<file path="config.mk">
export PLATFORM = ihp-sg13g2
export DESIGN_NAME = alu_seq
export DESIGN_NICKNAME = d
export VERILOG_FILES = /design/src/rtl/alu_pkg.sv /design/src/rtl/seq_multiplier.sv /design/src/rtl/alu_seq.sv
export SDC_FILE = /design/constraint.sdc
export NUM_CORES = 1
export LEC_CHECK = 0
export BUFFER_PORTS_ARGS = -buffer_cell sg13g2_buf_2
export CAP_MARGIN = 20
export CORE_MARGIN = 20
export CORE_UTILIZATION = 60
export CTS_CLUSTER_SIZE = 4
export DETAILED_ROUTE_END_ITERATION = 6
export GPL_TIMING_DRIVEN = 0
export HOLD_SLACK_MARGIN = 0.08
export PLACE_DENSITY = 0.79
export SYNTH_ARGS = -nofsm -noshare
export SYNTH_HDL_FRONTEND = slang
export SYNTH_HIERARCHICAL = 1
export SYNTH_SLANG_ARGS = --single-unit
export TNS_END_PERCENT = 100
</file>
<file path="constraint.sdc">
create_clock -name clk -period 3.6 [get_ports clk]
set_clock_uncertainty 0.15 [all_clocks]
set_input_delay 0.72 -clock clk [delete_from_list [all_inputs] [get_ports clk]]
set_output_delay 0.72 -clock clk [all_outputs]
set_load 0.01 [all_outputs]
</file>
<file path="src/rtl/alu_pkg.sv">
// Shared opcodes, PSR bit positions and control-state encoding for alu_seq.
package alu_pkg;

   localparam logic [3:0] OP_AND  = 4'b0001;
   localparam logic [3:0] OP_OR   = 4'b0010;
   localparam logic [3:0] OP_XOR  = 4'b0011;
   localparam logic [3:0] OP_LSH  = 4'b0100;
   localparam logic [3:0] OP_ADD  = 4'b0101;
   localparam logic [3:0] OP_ADDC = 4'b0111;
   localparam logic [3:0] OP_SUB  = 4'b1001;
   localparam logic [3:0] OP_CMP  = 4'b1011;
   localparam logic [3:0] OP_MOV  = 4'b1101;
   localparam logic [3:0] OP_MUL  = 4'b1110;

   localparam int unsigned PSR_L = 0;
   localparam int unsigned PSR_N = 1;
   localparam int unsigned PSR_F = 2;
   localparam int unsigned PSR_C = 3;
   localparam int unsigned PSR_Z = 4;

   typedef enum logic [1:0] {IDLE, EXEC, MULT} state_t;

endpackage

</file>
<file path="src/rtl/seq_multiplier.sv">
// Iterative unsigned shift-add multiplier, one multiplier bit per cycle.
// product carries the final accumulation combinationally so it is valid in the
// same cycle mul_done is high.
module seq_multiplier
   import alu_pkg::*;
#(
   parameter int unsigned WIDTH      = 16,
   parameter int unsigned MUL_CYCLES = WIDTH
) (
   input  logic             clk,
   input  logic             reset,
   input  logic             go,
   input  logic [WIDTH-1:0] a,
   input  logic [WIDTH-1:0] b,
   output logic [WIDTH-1:0] product,
   output logic             mul_done
);

   localparam int unsigned CNT_W = $clog2(MUL_CYCLES + 1);

   logic [WIDTH-1:0] mcand_q, mplier_q, acc_q;
   logic [CNT_W-1:0] cnt_q;
   logic             run_q;
   logic [WIDTH-1:0] acc_next;

   // Accumulate the shifted multiplicand when the current multiplier bit is set.
   always_comb begin
      acc_next = acc_q;
      if (mplier_q[0]) acc_next = acc_q + mcand_q;
   end

   assign product  = acc_next;
   assign mul_done = run_q && (cnt_q == CNT_W'(1));

   // Shift/accumulate registers and iteration counter.
   always_ff @(posedge clk) begin
      if (reset) begin
         mcand_q  <= '0;
         mplier_q <= '0;
         acc_q    <= '0;
         cnt_q    <= '0;
         run_q    <= 1'b0;
      end else if (go) begin
         mcand_q  <= a;
         mplier_q <= b;
         acc_q    <= '0;
         cnt_q    <= CNT_W'(MUL_CYCLES);
         run_q    <= 1'b1;
      end else if (run_q) begin
         acc_q    <= acc_next;
         mcand_q  <= mcand_q << 1;
         mplier_q <= mplier_q >> 1;
         cnt_q    <= cnt_q - CNT_W'(1);
         if (mul_done) run_q <= 1'b0;
      end
   end

endmodule

</file>
<file path="src/rtl/alu_seq.sv">
// Sequential ALU with internal PSR. Single-cycle ops complete one cycle after
// accept; MUL runs on seq_multiplier with busy held until the result lands.
module alu_seq
   import alu_pkg::*;
#(
   parameter int unsigned WIDTH      = 16,
   parameter int unsigned SHAMT_W    = 5,
   parameter int unsigned MUL_CYCLES = WIDTH
) (
   input  logic             clk,
   input  logic             reset,
   input  logic             start,
   input  logic [WIDTH-1:0] a,
   input  logic [WIDTH-1:0] b,
   input  logic [3:0]       alucont,
   output logic             busy,
   output logic             done,
   output logic [WIDTH-1:0] result,
   output logic [7:0]       psr
);

   state_t           state_q, state_d;
   logic [WIDTH-1:0] a_q, b_q;
   logic [3:0]       op_q;
   logic [WIDTH-1:0] result_q, result_d;
   logic [7:0]       psr_q, psr_d;
   logic             done_q, done_d;

   logic             accept, mul_go, mul_done;
   logic [WIDTH-1:0] product;

   logic             cin;
   logic [WIDTH:0]   sum, diff;
   logic [SHAMT_W-1:0] sh;
   logic [SHAMT_W:0]   mag;
   logic [WIDTH-1:0]   shift_res;

   assign accept = (state_q == IDLE) && start;
   assign mul_go = accept && (alucont == OP_MUL);

   seq_multiplier #(
      .WIDTH      (WIDTH),
      .MUL_CYCLES (MUL_CYCLES)
   ) u_mul (
      .clk      (clk),
      .reset    (reset),
      .go       (mul_go),
      .a        (a),
      .b        (b),
      .product  (product),
      .mul_done (mul_done)
   );

   // Control state register.
   always_ff @(posedge clk) begin
      if (reset) state_q <= IDLE;
      else       state_q <= state_d;
   end

   // Next-state: start is only honoured in IDLE, never queued.
   always_comb begin
      state_d = state_q;
      unique case (state_q)
         IDLE:    if (start) state_d = (alucont == OP_MUL) ? MULT : EXEC;
         EXEC:    state_d = IDLE;
         MULT:    if (mul_done) state_d = IDLE;
         default: state_d = IDLE;
      endcase
   end

   // FSM outputs.
   always_comb begin
      busy = (state_q == MULT);
   end

   assign done   = done_q;
   assign result = result_q;
   assign psr    = psr_q;

   // Arithmetic and shift datapath on the latched operands.
   always_comb begin
      cin  = (op_q == OP_ADDC) && psr_q[PSR_C];
      sum  = {1'b0, a_q} + {1'b0, b_q} + {{WIDTH{1'b0}}, cin};
      diff = {1'b0, a_q} - {1'b0, b_q};
      sh   = b_q[SHAMT_W-1:0];
      // Magnitude is one bit wider so the most negative amount does not wrap.
      if (sh[SHAMT_W-1]) mag = {1'b0, ~sh} + {{SHAMT_W{1'b0}}, 1'b1};
      else               mag = {1'b0, sh};
      // Shifts by WIDTH or more naturally yield zero.
      if (sh[SHAMT_W-1]) shift_res = a_q >> mag;
      else               shift_res = a_q << mag;
   end

   // Result/PSR next-state; flags not touched by an op hold their value.
   always_comb begin
      result_d = result_q;
      psr_d    = psr_q;
      done_d   = 1'b0;
      if (state_q == EXEC) begin
         done_d = 1'b1;
         case (op_q)
            OP_AND: result_d = a_q & b_q;
            OP_OR:  result_d = a_q | b_q;
            OP_XOR: result_d = a_q ^ b_q;
            OP_MOV: result_d = b_q;
            OP_LSH: result_d = shift_res;
            OP_ADD, OP_ADDC: begin
               result_d     = sum[WIDTH-1:0];
               psr_d[PSR_C] = sum[WIDTH];
               psr_d[PSR_F] = (a_q[WIDTH-1] == b_q[WIDTH-1]) &&
                              (sum[WIDTH-1] != a_q[WIDTH-1]);
               psr_d[PSR_Z] = (sum[WIDTH-1:0] == '0);
               psr_d[PSR_N] = sum[WIDTH-1];
            end
            OP_SUB, OP_CMP: begin
               if (op_q == OP_SUB) result_d = diff[WIDTH-1:0];
               psr_d[PSR_C] = diff[WIDTH];
               psr_d[PSR_L] = diff[WIDTH];
               psr_d[PSR_F] = (a_q[WIDTH-1] != b_q[WIDTH-1]) &&
                              (diff[WIDTH-1] != a_q[WIDTH-1]);
               psr_d[PSR_Z] = (diff[WIDTH-1:0] == '0);
               psr_d[PSR_N] = diff[WIDTH-1];
            end
            default: result_d = sum[WIDTH-1:0];
         endcase
      end else if ((state_q == MULT) && mul_done) begin
         done_d       = 1'b1;
         result_d     = product;
         psr_d[PSR_Z] = (product == '0);
         psr_d[PSR_N] = product[WIDTH-1];
      end
      psr_d[7:5] = 3'b000;
   end

   // Operand latch on accept, plus result/PSR/done registers.
   always_ff @(posedge clk) begin
      if (reset) begin
         a_q      <= '0;
         b_q      <= '0;
         op_q     <= '0;
         result_q <= '0;
         psr_q    <= '0;
         done_q   <= 1'b0;
      end else begin
         if (accept) begin
            a_q  <= a;
            b_q  <= b;
            op_q <= alucont;
         end
         result_q <= result_d;
         psr_q    <= psr_d;
         done_q   <= done_d;
      end
   end

endmodule

</file>
# Word level (Yosys, flattened, before mapping)
# Index checks and enable logic that the tools add are counted.
# W data, S select, Z words.
[classes] add_sub_neg=6 shifts=2 reduce_logical=22 eq_ne=21 n_mux=27 n_bitwise=4
[op_table] operator="$mux W16" n=9
[op_table] operator="$pmux W16 S6" n=1
[op_table] operator="$logic_not A16 Y1" n=3
[op_table] operator="$add A16 B16 Y17" n=1
[op_table] operator="$add A17 B1 Y17" n=1
[op_table] operator="$sub A16 B16 Y17" n=1
[op_table] operator="$add A16 B16 Y16" n=1
[op_table] operator="$and A16 B16 Y16" n=1
[op_table] operator="$eq A4 B4 Y1 const B" n=4
[op_table] operator="$or A16 B16 Y16" n=1
[op_table] operator="$shl A16 B6 Y16" n=1
[op_table] operator="$shr A16 B6 Y16" n=1
[op_table] operator="$xor A16 B16 Y16" n=1
[op_table] operator="$eq A4 B3 Y1 const B" n=3
[op_table] operator="$mux W5" n=2
[op_table] operator="$reduce_and A2 Y1" n=5
[op_table] operator="$mux W1" n=9
[op_table] operator="$eq A4 B2 Y1 const B" n=2
[op_table] operator="$pmux W4 S2" n=1
[op_table] operator="$logic_and A1 B1 Y1" n=7
[op_table] operator="$add A5 B1 Y6 const B" n=1
[op_table] operator="$mux W2" n=3
[op_table] operator="$mux W6" n=1
[op_table] operator="$reduce_bool A2 Y1" n=3
[op_table] operator="15 further kinds" n=19
[totals] word_cells=98 in_bits=39 ff_bits=117

# Longest topological paths before layout
# Gate-level depths: netlist of the first run.
[logic_depth] depth_word=7 mapped_depth=21 ltp_nobuf=19

# By module
# The synthesis of the first run kept the hierarchy.
[by_module_without_submodules] module="alu_seq" n_inst=1 cells_each=1065 seq_area_each_um2=2939.3 area_each_um2=12961.2
[by_module_without_submodules] module="seq_multiplier" n_inst=1 cells_each=429 seq_area_each_um2=2645.4 area_each_um2=6317.5

# Worst setup path after synthesis of the first run
# OpenSTA, ideal clock, no wires.
[synth_path] path_type="register -> register" startpoint="register u_mul.mcand_q[2]" endpoint="register psr_q[4], in the netlist psr[4]" slack_ns=0.984 arrival_ns=2.339 synth_period_minus_slack_ns=2.616 setup_ns=0.127 path_stages_with_launch=20 path_cell_list="dfrbpq_1 or2_1 and3_1 a22oi_1 nand4_1 a22oi_1 o21ai_1 a21oi_1 xor2_1 nor2_1 xor2_1 nor4_1 and4_1 o21ai_1 nor4_1 o21ai_1 or4_1 nor4_1 a22oi_1 o21ai_1"
[synth_via] elab_chain_cells=5
[synth_lines] item="from (decl)" line_no="seq_multiplier.sv:21" rtl="logic [WIDTH-1:0] mcand_q, mplier_q, acc_q;"
[synth_lines] item="from (signal assigned)" line_no="seq_multiplier.sv:51" rtl="mcand_q <= mcand_q << 1;"
[synth_lines] item="$add A16 B16 Y16" line_no="seq_multiplier.sv:29" rtl="if (mplier_q[0]) acc_next = acc_q + mcand_q;"
[synth_lines] item="$mux W16" line_no="seq_multiplier.sv:29"
[synth_lines] item="named net product[14]" line_no="alu_seq.sv:30" rtl="logic [WIDTH-1:0] product;"
[synth_lines] item="$logic_not A16 Y1" line_no="alu_seq.sv:129" rtl="psr_d[PSR_Z] = (product == '0);"
[synth_lines] item="$mux W1" line_no="alu_seq.sv:126" rtl="end else if ((state_q == MULT) && mul_done) begin"
[synth_lines] item="$mux W1" line_no="alu_seq.sv:99" rtl="if (state_q == EXEC) begin"
[synth_lines] item="to (signal assigned)" line_no="alu_seq.sv:151" rtl="psr_q <= psr_d;"
[synth_lines] item="to (decl)" line_no="alu_seq.sv:26" rtl="logic [7:0] psr_q, psr_d;"
# The timed path passes the listed nets, and every way through them passes these cells. The select of a mux whose other input is x is not followed.
# A chain may end at the register's enable or synchronous reset.

# Final worst setup path of the first run
[layout_path] startpoint="register u_mul.mcand_q[0]" endpoint="register psr_q[4], in the netlist psr[4]"
# The elaborated chain is that of the path after synthesis.

==> qor.yml, run 1 <==
cells_and_area:
  syn_to_final_growth_pct: 19.2
  nets: 1862
  multi_input_area_um2: 12100
  drive_above_1_share_pct: 8.94
  antenna-diode-count: 0
  fillCellCount: 1527
  stdcell_count: 1835
  regArea_um2: 5580
sta:
  clock.fmax_ghz: 0.296
  slew_violations: 0
  period_minus_slack_ps: 3380
  final-setup-viol-count: 0
  setup-tns-final_ps: 0
  drv_fanout: 1
  worst_pin_slew_ps: 553
  post-route-period-util_pct: 93.8
  slew_headroom_pct: 77.9
  rsz0062_at_grt: "false"
  hold_violations: 0
place:
  dp_cells: 1772
  dp_hpwl_mm: 44.2
  port_buffers: 60
  place_congestion: 0.615
drt:
  drt_iter0_markers: 973
  dr.pass1.iters: 5
  routed_wirelength_mm: 54.5
  dr_total_vias: 12100
  ant_nets: 0
  wl_per_cell_um: 29.7
  routed_via_density: 6.60
  drc: 0
hold_path:
  min_path_type: "reg -> reg"
grt:
  grt_pass1_vias: 11600
  overflow: 0
  grt_max_degree: 17
  grt.total_usage_pct: 14.9
  antenna_found_initial: 0
  grt_pass1_wl_mm: 81.7
critical_path:
  end_kind: "register"
  arrival_ps: 3470
  crit_path_start_kind: "register"
  worstSetupPathType: "reg -> reg"
  cp.required_ps: 3690
  critPathMaxFanout: 5
pwr:
  power_density_nw_per_um2: 188
  power.total_mw: 4.33
  cellLeakagePower_nw: 632
  irDropWorstVdd_v: 0.00419
yosys:
  netlist-cell-type-count: 41
  ys_seq_area_share_pct: 29.0
  synthCells: 1494
  synth_common_cells: "255 x nand2_1, 196 x a21oi_1, 123 x buf_1, 122 x nor2_1, 114 x dfrbpq_1"
  ys.flop_type: "dfrbpq_1"
  yosysMostFrequentCell: "nand2_1"
  ys_ff_latch: 114
  synth_area_um2: 19300
  yosys.area.top_type: "dfrbpq_1"
  ys_warn_count: 4
  ys_top_cells_by_area: "dfrbpq_1 29%, nand2_1 9.6%, a21oi_1 9.2%"
  synth.avg_cell_area_um2: 12.9
  synth_top_area_share_pct: 29.0
floorplanning:
  die_x_um: 219
  rows: 46
  dieArea_um2: 48100
  ios: 65
  core_um2: 31100
  start_util_pct: 61.9
  die-height_um: 219
  n_tap_cell: 0
run_status:
  status: "finished, violations left"
  violations: "fanout limit"
flow_run:
  cap_viol_max_count: 0
clock_network:
  clkTransAtPathRegs_ps: 30
  cts_made_buffers: 49
  postCtsResizedCells: 0
  cts_sinks: 114
  cts_tree: "built"
  cts_hold_buf: 0
  cts_root_buf: "buf_8"
  cts_setup_buffers: 0
  cts_max_level: 5
  clk_latency_ps: 370
  cts_buffer_depth: 3
## where the power goes
| part | total, mW | internal, mW | switching [mW] |
|---|---|---|---|
| registers | 1.77 | 1.76 | 0.0123 |
| logic | 0.702 | 0.267 | 0.435 |
| clock network | 1.85 | 1.33 | 0.528 |
| total | 4.33 | 3.35 | 0.975 |
## layout make-up
type,count,area share (%)
inverters,39,0.931
clock inverters,14,0.332
tie cells,117,3.69
multi-input cells,1179,52.6
clock buffers,49,6.54
plain buffers,159,5.96
flip-flops and latches,114,24.3
repair buffers,164,5.65
## sequential cells by signal, summed over array words and instances, names as in the netlist
name,count
a_q,16
b_q,16
done,1
op_q,4
psr,5
result,16
state_q,2
u_mul/acc_q,16
u_mul/cnt_q,5
u_mul/mcand_q,16
u_mul/mplier_q,16
u_mul/run_q,1
## through the flow
step | setup WS, ps | hold slack (ps) | utilization, % | instance area, um2
floorplan | 984 | 138 | - | 20100
global placement | 396 | 139 | 66.3 | 20700
detailed placement | 332 | 140 | 68.8 | 21400
CTS | 299 | 148 | 73.8 | 23000
global route | 57.2 | 171 | 73.8 | 23000
finish | 221 | 145 | 73.8 | 23000
## cell families after synthesis
family | Yosys count | share of synthesized area (%)
AND/OR/NAND/NOR | 630 | 27.7
XOR/XNOR | 96 | 7.23
buffers and inverters | 198 | 8.22
multiplexers | 86 | 9.03
other | 3 | 0.113
AO/OA/AOI/OAI | 367 | 18.7
flip-flops | 114 | 29.0
## path summary, 6_finish.rpt
kind                         start  slack, ps   endpoint  depth (start not counted)
setup reg to reg  u_mul/mcand_q[0]        220     psr[4]                         19
hold / removal           result[9]        140  result[9]                          2
hold reg to reg          result[9]        140  result[9]                          2
setup / recovery  u_mul/mcand_q[0]        220     psr[4]                         19
## cell usage in the layout, fill, tap and decap left out, types with 38 or more instances in the layout
master,instances
buf_1,227
inv_1,52
xnor2_1,63
nor2_1,122
buf_2,80
o21ai_1,97
dfrbpq_1,114
nand2b_1,38
mux2_1,77
a21oi_1,196
nand2_1,255
buf_8,40
tiehi,114
## routing by layer
layer / track usage, % / wire length [um] / vias up
Metal1: - / - / 5760
Metal2: 34.8 / 23300 / 5547
Metal3: 24.1 / 24600 / 753
Metal4: 2.02 / 6000 / 47
Metal5: 0.217 / 526 / -
## critical path: stages, from the launching register on
cell and delay, ps:
dfrbpq_1 230, nand2_2 60, o21ai_1 160, a22oi_1 230, nand4_1 220, a22oi_1 190, nor2_2 90, o21ai_1 130
xnor2_1 150, nand2_1 100, xnor2_1 160, nor4_1 170, and4_1 210, o21ai_1 160, nor4_1 190, o21ai_1 70
or4_1 210, nor4_1 210, a22oi_1 100, o21ai_1 60
No activity file was read; power rests on OpenSTA's default activity.
==> run 2: changes to the inputs <==
Settings changed: CORE_UTILIZATION 60 to 57, SLEW_MARGIN from default to 5.
Clock period 3.6 ns to 3.1 ns, I/O delays scaled along.
==> run 2 against run 1 <==
The flow finishes with violations (DRC, fanout limit, setup timing). Non-clock buffer count rose by 28. Maximum frequency rose by 7.0%. Final cell count rose by 1.5%. Critical path depth rose by 1. Global-route usage fell by 0.81 points. Critical path type unchanged. Largest power group unchanged.
==> qor.yml, run 2 (synthesized netlist as in run 1, its figures left out) <==
critical_path:
  end_kind: "register"
  r2r_end: "psr[4]"
  crit_path_start_kind: "register"
  crit_start: "u_mul/acc_q[1]"
  r2r-start: "u_mul/acc_q[1]"
  critPathMaxFanout: 4  # -1
  r2r_slack_ps: -60  # -280 ps
  cp.required_ps: 3210  # -480 ps
  arrival_ps: 3270  # -200 ps
  worstRegToRegCells: 20  # +1
  worstSetupPathType: "reg -> reg"
clock_network:
  clkTransAtPathRegs_ps: 20  # about the same
  cts_tree: "built"
  cts_buffer_depth: 3  # unchanged
  cts_max_level: 5  # unchanged
  cts_made_buffers: 49  # unchanged
  cts_sinks: 114  # unchanged
  clk_latency_ps: 390  # +20 ps
  cts_root_buf: "buf_8"
sta:
  worst_pin_slew_ps: 727  # +174 ps
  drv_fanout: 1  # unchanged
  rsz0062_at_grt: "true"
  fin_ws_ps: -58.8  # -280 ps
  hold_violations: 0  # unchanged
  post-route-period-util_pct: 102  # +8.0 points
  final-setup-viol-count: 1  # +1
  period_minus_slack_ps: 3160  # -220 ps
  setup-tns-final_ps: -58.8  # -58.8 ps
  slew_headroom_pct: 71.0  # -6.9 points
  slew_violations: 0  # unchanged
  clock.fmax_ghz: 0.317  # +7.0%
hold_path:
  hold_end: "result[9]"
  min_path_type: "reg -> reg"
  hold_depth: 2  # unchanged
  holdCritStartpoint: "result[9]"
drt:
  dr.pass1.iters: 7  # +2
  route.metal3.wl_mm: 25.1  # +2.0%
  ant_nets: 0  # unchanged
  routed_wirelength_mm: 55.4  # +1.6%
  metal4_length_mm: 6.23  # +3.9%
  wl_per_cell_um: 29.7  # +0.10%
  metal2_length_mm: 23.7  # +1.7%
  routed_via_density: 6.64  # +0.64%
  drt_iter0_markers: 1192  # +23%
  drc: 1  # +1
  dr_total_vias: 12400  # +2.2%
grt:
  grt.total_usage_pct: 14.1  # -0.81 points
  overflow: 0  # unchanged
  grt_pass1_wl_mm: 81.7  # about the same
  antenna_found_initial: 0  # unchanged
  grt_max_degree: 17  # unchanged
  grt_pass1_vias: 11500  # -0.98%
place:
  port_buffers: 60  # unchanged
  pre_cts_slack_ps: -164  # -496 ps
  place_congestion: 0.642  # +4.4%
  dp_hpwl_mm: 44.3  # +0.17%
  post_dp_cell_area_um2: 21400  # unchanged
cells_and_area:
  utilization_pct: 71.5  # -2.3 points
  drive_above_1_share_pct: 10.1  # +1.2 points
  final_area_um2: 23300  # +1.4%
  syn_to_final_growth_pct: 20.9
  multi_input_area_um2: 12200  # +0.67%
  final_cell_mix: "255 x nand2_1, 249 x buf_1, 193 x a21oi_1, 121 x nor2_1, 114 x tiehi"
  layout_commonest_cell: "nand2_1"
  fillCellCount: 1592  # +4.3%
  nets: 1890  # +1.5%
  regArea_um2: 5600  # +0.26%
  antenna-diode-count: 0  # unchanged
pwr:
  cellLeakagePower_nw: 711  # +12%
  irDropWorstVdd_v: 0.00592  # +41%
  power_density_nw_per_um2: 216  # +15%
floorplanning:
  ios: 65  # unchanged
  core_um2: 32600  # +4.6%
  die_x_um: 224  # +2.1%
  die-height_um: 224  # +2.1%
  dieArea_um2: 50100  # +4.3%
  start_util_pct: 59.2  # -2.7 points
  n_tap_cell: 0  # unchanged
  rows: 47  # +2.2%
run_status:
  status: "finished, violations left"
  violations: "DRC, fanout limit, setup timing"
flow_run:
  cap_viol_max_count: 0  # unchanged
[run 2: cell type report]
type / count / area share (%)
repair buffers: 192 / 6.52
inverters: 39 / 0.919
multi-input cells: 1179 / 52.2
clock buffers: 49 / 6.45
tie cells: 117 / 3.64
plain buffers: 159 / 5.88
clock inverters: 14 / 0.327
flip-flops and latches: 114 / 24.0
[run 2: report_power, final]
group / total [mW] / internal, mW / switching (mW)
clock: 2.16 / 1.54 / 0.619
combinational: 0.818 / 0.312 / 0.506
sequential: 2.06 / 2.05 / 0.0143
[run 2: worst max-delay path by stage]
stage / to / cells after the start
2_1_floorplan: psr[4] / 19
4_1_cts: psr[4] / 20
3_5_place_dp: psr[4] / 19
6_report: psr[4] / 20
3_3_place_gp: psr[4] / 19
5_1_grt: result[7] / 27
[run 2: critical path, stage by stage, from the launching register on]
cell,delay [ps]
dfrbpq_2,200
nor2_2,60
o21ai_1,140
a22oi_1,190
nand4_1,200
a22oi_1,200
nor2_2,90
o21ai_1,140
xnor2_1,130
nand2_1,90
xnor2_1,150
nor4_1,170
and4_1,210
o21ai_1,90
buf_4,100
nor4_2,130
o21ai_1,70
or4_1,210
nor4_2,140
a22oi_1,100
o21ai_1,60
[run 2: per-stage QoR]
step	hold WS, ps	cells	power (mW)
after global routing	171	1863	5.19
final	145	1863	5.04
after CTS	148	1837	5.01
after floorplan	138	1608	2.61
after global placement	136	1668	2.79
after detailed placement	143	1772	2.85
[run 2: routing by layer]
metal   share of wire, %  vias to the layer above  global-route usage (%)
Metal5              0.54                        -                       0
Metal4                11                       44                    1.39
Metal3                45                      828                    23.3
Metal2                43                     5686                    33.0
Metal1                 -                     5812                       -
[run 2: what timing repair did]
| action | 4_1_cts | 5_1_grt |
|---|---|---|
| hold buffers | 0 | 0 |
| setup buffers | 2 | 29 |
| endpoints found under the setup margin | 4 | 10 |
| resized for setup | 4 | 19 |
| pin swaps | 5 | 20 |
==> run 3: changes to the inputs <==
Clock period 3.1 ns to 2.76 ns, I/O delays scaled along.
==> run 3 against run 2 <==
The run ends with fanout limit, setup timing unresolved. Non-clock buffer count up 61. Via count is 2.9% higher. Combinational power is 16% higher. Register-to-register slack worse by 360 ps. Final cell count up 3.3%.
==> qor.yml, run 3 (synthesized netlist as in run 1, its figures left out) <==
hold_path:
  min_path_type: "reg -> reg"
  holdCritStartpoint: "result[9]"
floorplanning:
  core_um2: 32600  # unchanged
  die_x_um: 224  # unchanged
  ios: 65  # unchanged
  n_tap_cell: 0  # unchanged
  dieArea_um2: 50100  # unchanged
  rows: 47  # unchanged
  die-height_um: 224  # unchanged
  start_util_pct: 59.2  # unchanged
drt:
  ant_nets: 0  # unchanged
  routed_wirelength_mm: 57.4  # +3.7%
  dr_total_vias: 12700  # +2.9%
  drc: 0  # -1
  metal4_length_mm: 6.98  # +12%
  route.metal3.wl_mm: 25.5  # +1.5%
  drt_iter0_markers: 1125  # -5.6%
  wl_per_cell_um: 29.8  # +0.43%
  dr.pass1.iters: 7  # unchanged
  routed_via_density: 6.61  # -0.38%
  metal2_length_mm: 24.6  # +4.0%
pwr:
  p_int_mw: 4.40  # +13%
  p_comb_share_pct: 16.6  # +0.4 points
  seq_power_share_pct: 40.6  # -0.3 points
  irDropWorstVdd_v: 0.00665  # +12%
  power_density_nw_per_um2: 238  # +10%
  cellLeakagePower_nw: 686  # -3.5%
  sw_frac_of_total_pct: 23.0  # +0.39 points
  switchingPower_mw: 1.31  # +15%
  p_clk_share_pct: 42.8  # about the same
cells_and_area:
  drive_above_1_share_pct: 11.8  # +1.7 points
  utilization_pct: 73.5  # +2.0 points
  final_area_um2: 23900  # +2.7%
  stdcell_count: 1924  # +3.3%
  antenna-diode-count: 0  # unchanged
  syn_to_final_growth_pct: 24.2
  final_cell_mix: "290 x buf_1, 252 x nand2_1, 186 x a21oi_1, 120 x nor2_1, 114 x tiehi"
  nets: 1951  # +3.2%
  layout_commonest_cell: "buf_1"
run_status:
  violations: "fanout limit, setup timing"
  status: "finished, violations left"
clock_network:
  clk_latency_ps: 370  # -20 ps
  cts_max_level: 5  # unchanged
  cts_root_buf: "buf_8"
  cts_tree: "built"
  cts_sinks: 114  # unchanged
  cts_buffer_depth: 3  # unchanged
  clkTransAtPathRegs_ps: 30  # about the same
  cts_made_buffers: 49  # unchanged
  cts_hold_buf: 0  # unchanged
critical_path:
  cp.required_ps: 2840  # -370 ps
  arrival_ps: 3260  # about the same
  critPathMaxFanout: 4  # unchanged
  end_kind: "register"
  worstSetupPathType: "reg -> reg"
  crit_path_start_kind: "register"
  r2r-start: "u_mul/acc_q[2]"
  crit_start: "u_mul/acc_q[2]"
place:
  port_buffers: 60  # unchanged
  post_dp_cell_area_um2: 21400  # unchanged
  place_congestion: 0.642  # unchanged
  dp_hpwl_mm: 44.3  # unchanged
  dp_cells: 1772  # unchanged
sta:
  clock.fmax_ghz: 0.315  # -0.48%
  slew_violations: 0  # unchanged
  drv_fanout: 1  # unchanged
  worst_pin_slew_ps: 700  # -27.3 ps
  fin_ws_ps: -414  # -355 ps
  post-route-period-util_pct: 115  # +13 points
  rsz0062_at_grt: "true"
  setup-tns-final_ps: -826  # -767 ps
  final-setup-viol-count: 3  # +2
  period_minus_slack_ps: 3170  # +15.2 ps
  hold_violations: 0  # unchanged
  holdWs_ps: 147  # +2.68 ps
  slew_headroom_pct: 72.1  # +1.1 points
grt:
  overflow: 0  # unchanged
  antenna_found_initial: 0  # unchanged
  grt_pass1_wl_mm: 85.7  # +4.9%
  grt.total_usage_pct: 14.8  # +0.68 points
  grt_pass1_vias: 11900  # +4.0%
  grt_max_degree: 17  # unchanged
flow_run:
  cap_viol_max_count: 0  # unchanged
## run 3: cell count changes in the layout (fill, tap and decap cells not counted), moves of 3 or more
cell and delta:
buf_4 +3, a21oi_1 -7, buf_8 +4, a21oi_2 +7, buf_2 +13, buf_1 +41
dfrbpq_1 -5, nand2_1 -3, nand2_2 +3, dfrbpq_2 +5
## run 3: metal layers
metal,GRT usage (%),share of wire [%],up-vias
Metal2,35.1,43,5789
Metal4,1.77,12,47
Metal5,0,0.49,-
Metal1,-,-,5938
Metal3,23.7,44,953
## run 3: power by group through the flow
| stage | registers (mW) | clock network (mW) | logic (mW) |
|---|---|---|---|
| 4_1_cts | 2.31 | 2.43 | 0.890 |
| 3_3_place_gp | 2.33 | 0 | 0.807 |
| 2_1_floorplan | 2.33 | 0 | 0.599 |
| 6_report | 2.31 | 2.44 | 0.948 |
| 3_5_place_dp | 2.33 | 0 | 0.873 |
| 5_1_grt | 2.32 | 2.53 | 1.01 |
## run 3: area by class of cell
cell class | count | area (um2)
buffer | 157 | 1360
tie | 117 | 849
clock buffer | 49 | 1500
fill | 1526 | 8630
timing repair buffer | 255 | 2080
inverter | 39 | 214
sequential | 114 | 5610
clock inverter | 14 | 76.2
multi-input combinational | 1179 | 12200
## run 3: through the flow
| step | setup slack (ps) | power, mW |
|---|---|---|
| floorplan | 144 | 2.93 |
| global placement | -440 | 3.14 |
| CTS | -164 | 5.64 |
| detailed placement | -504 | 3.20 |
| global route | -572 | 5.86 |
| finish | -414 | 5.71 |
## run 3: path summary, 6_finish.rpt
check,endpoint,slack (ps),cells after the start
worst min-delay path,result[9],150,2
worst max-delay path,psr[4],-410,22
worst max register to register,psr[4],-410,22
worst min register to register,result[9],150,2
## run 3: what timing repair did
action,4_1_cts,5_1_grt
pin swaps,24,44
endpoints found under the setup margin,17,19
resized for setup,30,39
cloned,0,0
setup buffers,80,34
## run 3: worst max-delay path: stages, from the launching register on
cell	delay, ps
dfrbpq_2	190
or2_1	140
and3_1	100
a22oi_1	160
nand3_1	130
buf_2	110
buf_2	80
o21ai_1	110
nand3b_1	130
a21oi_2	80
xnor2_1	130
nand2_1	100
xnor2_1	180
nor4_2	160
and4_1	190
o21ai_1	80
buf_4	100
nor4_2	130
o21ai_1	70
or4_1	210
nor4_2	130
a22oi_1	90
o21ai_1	60
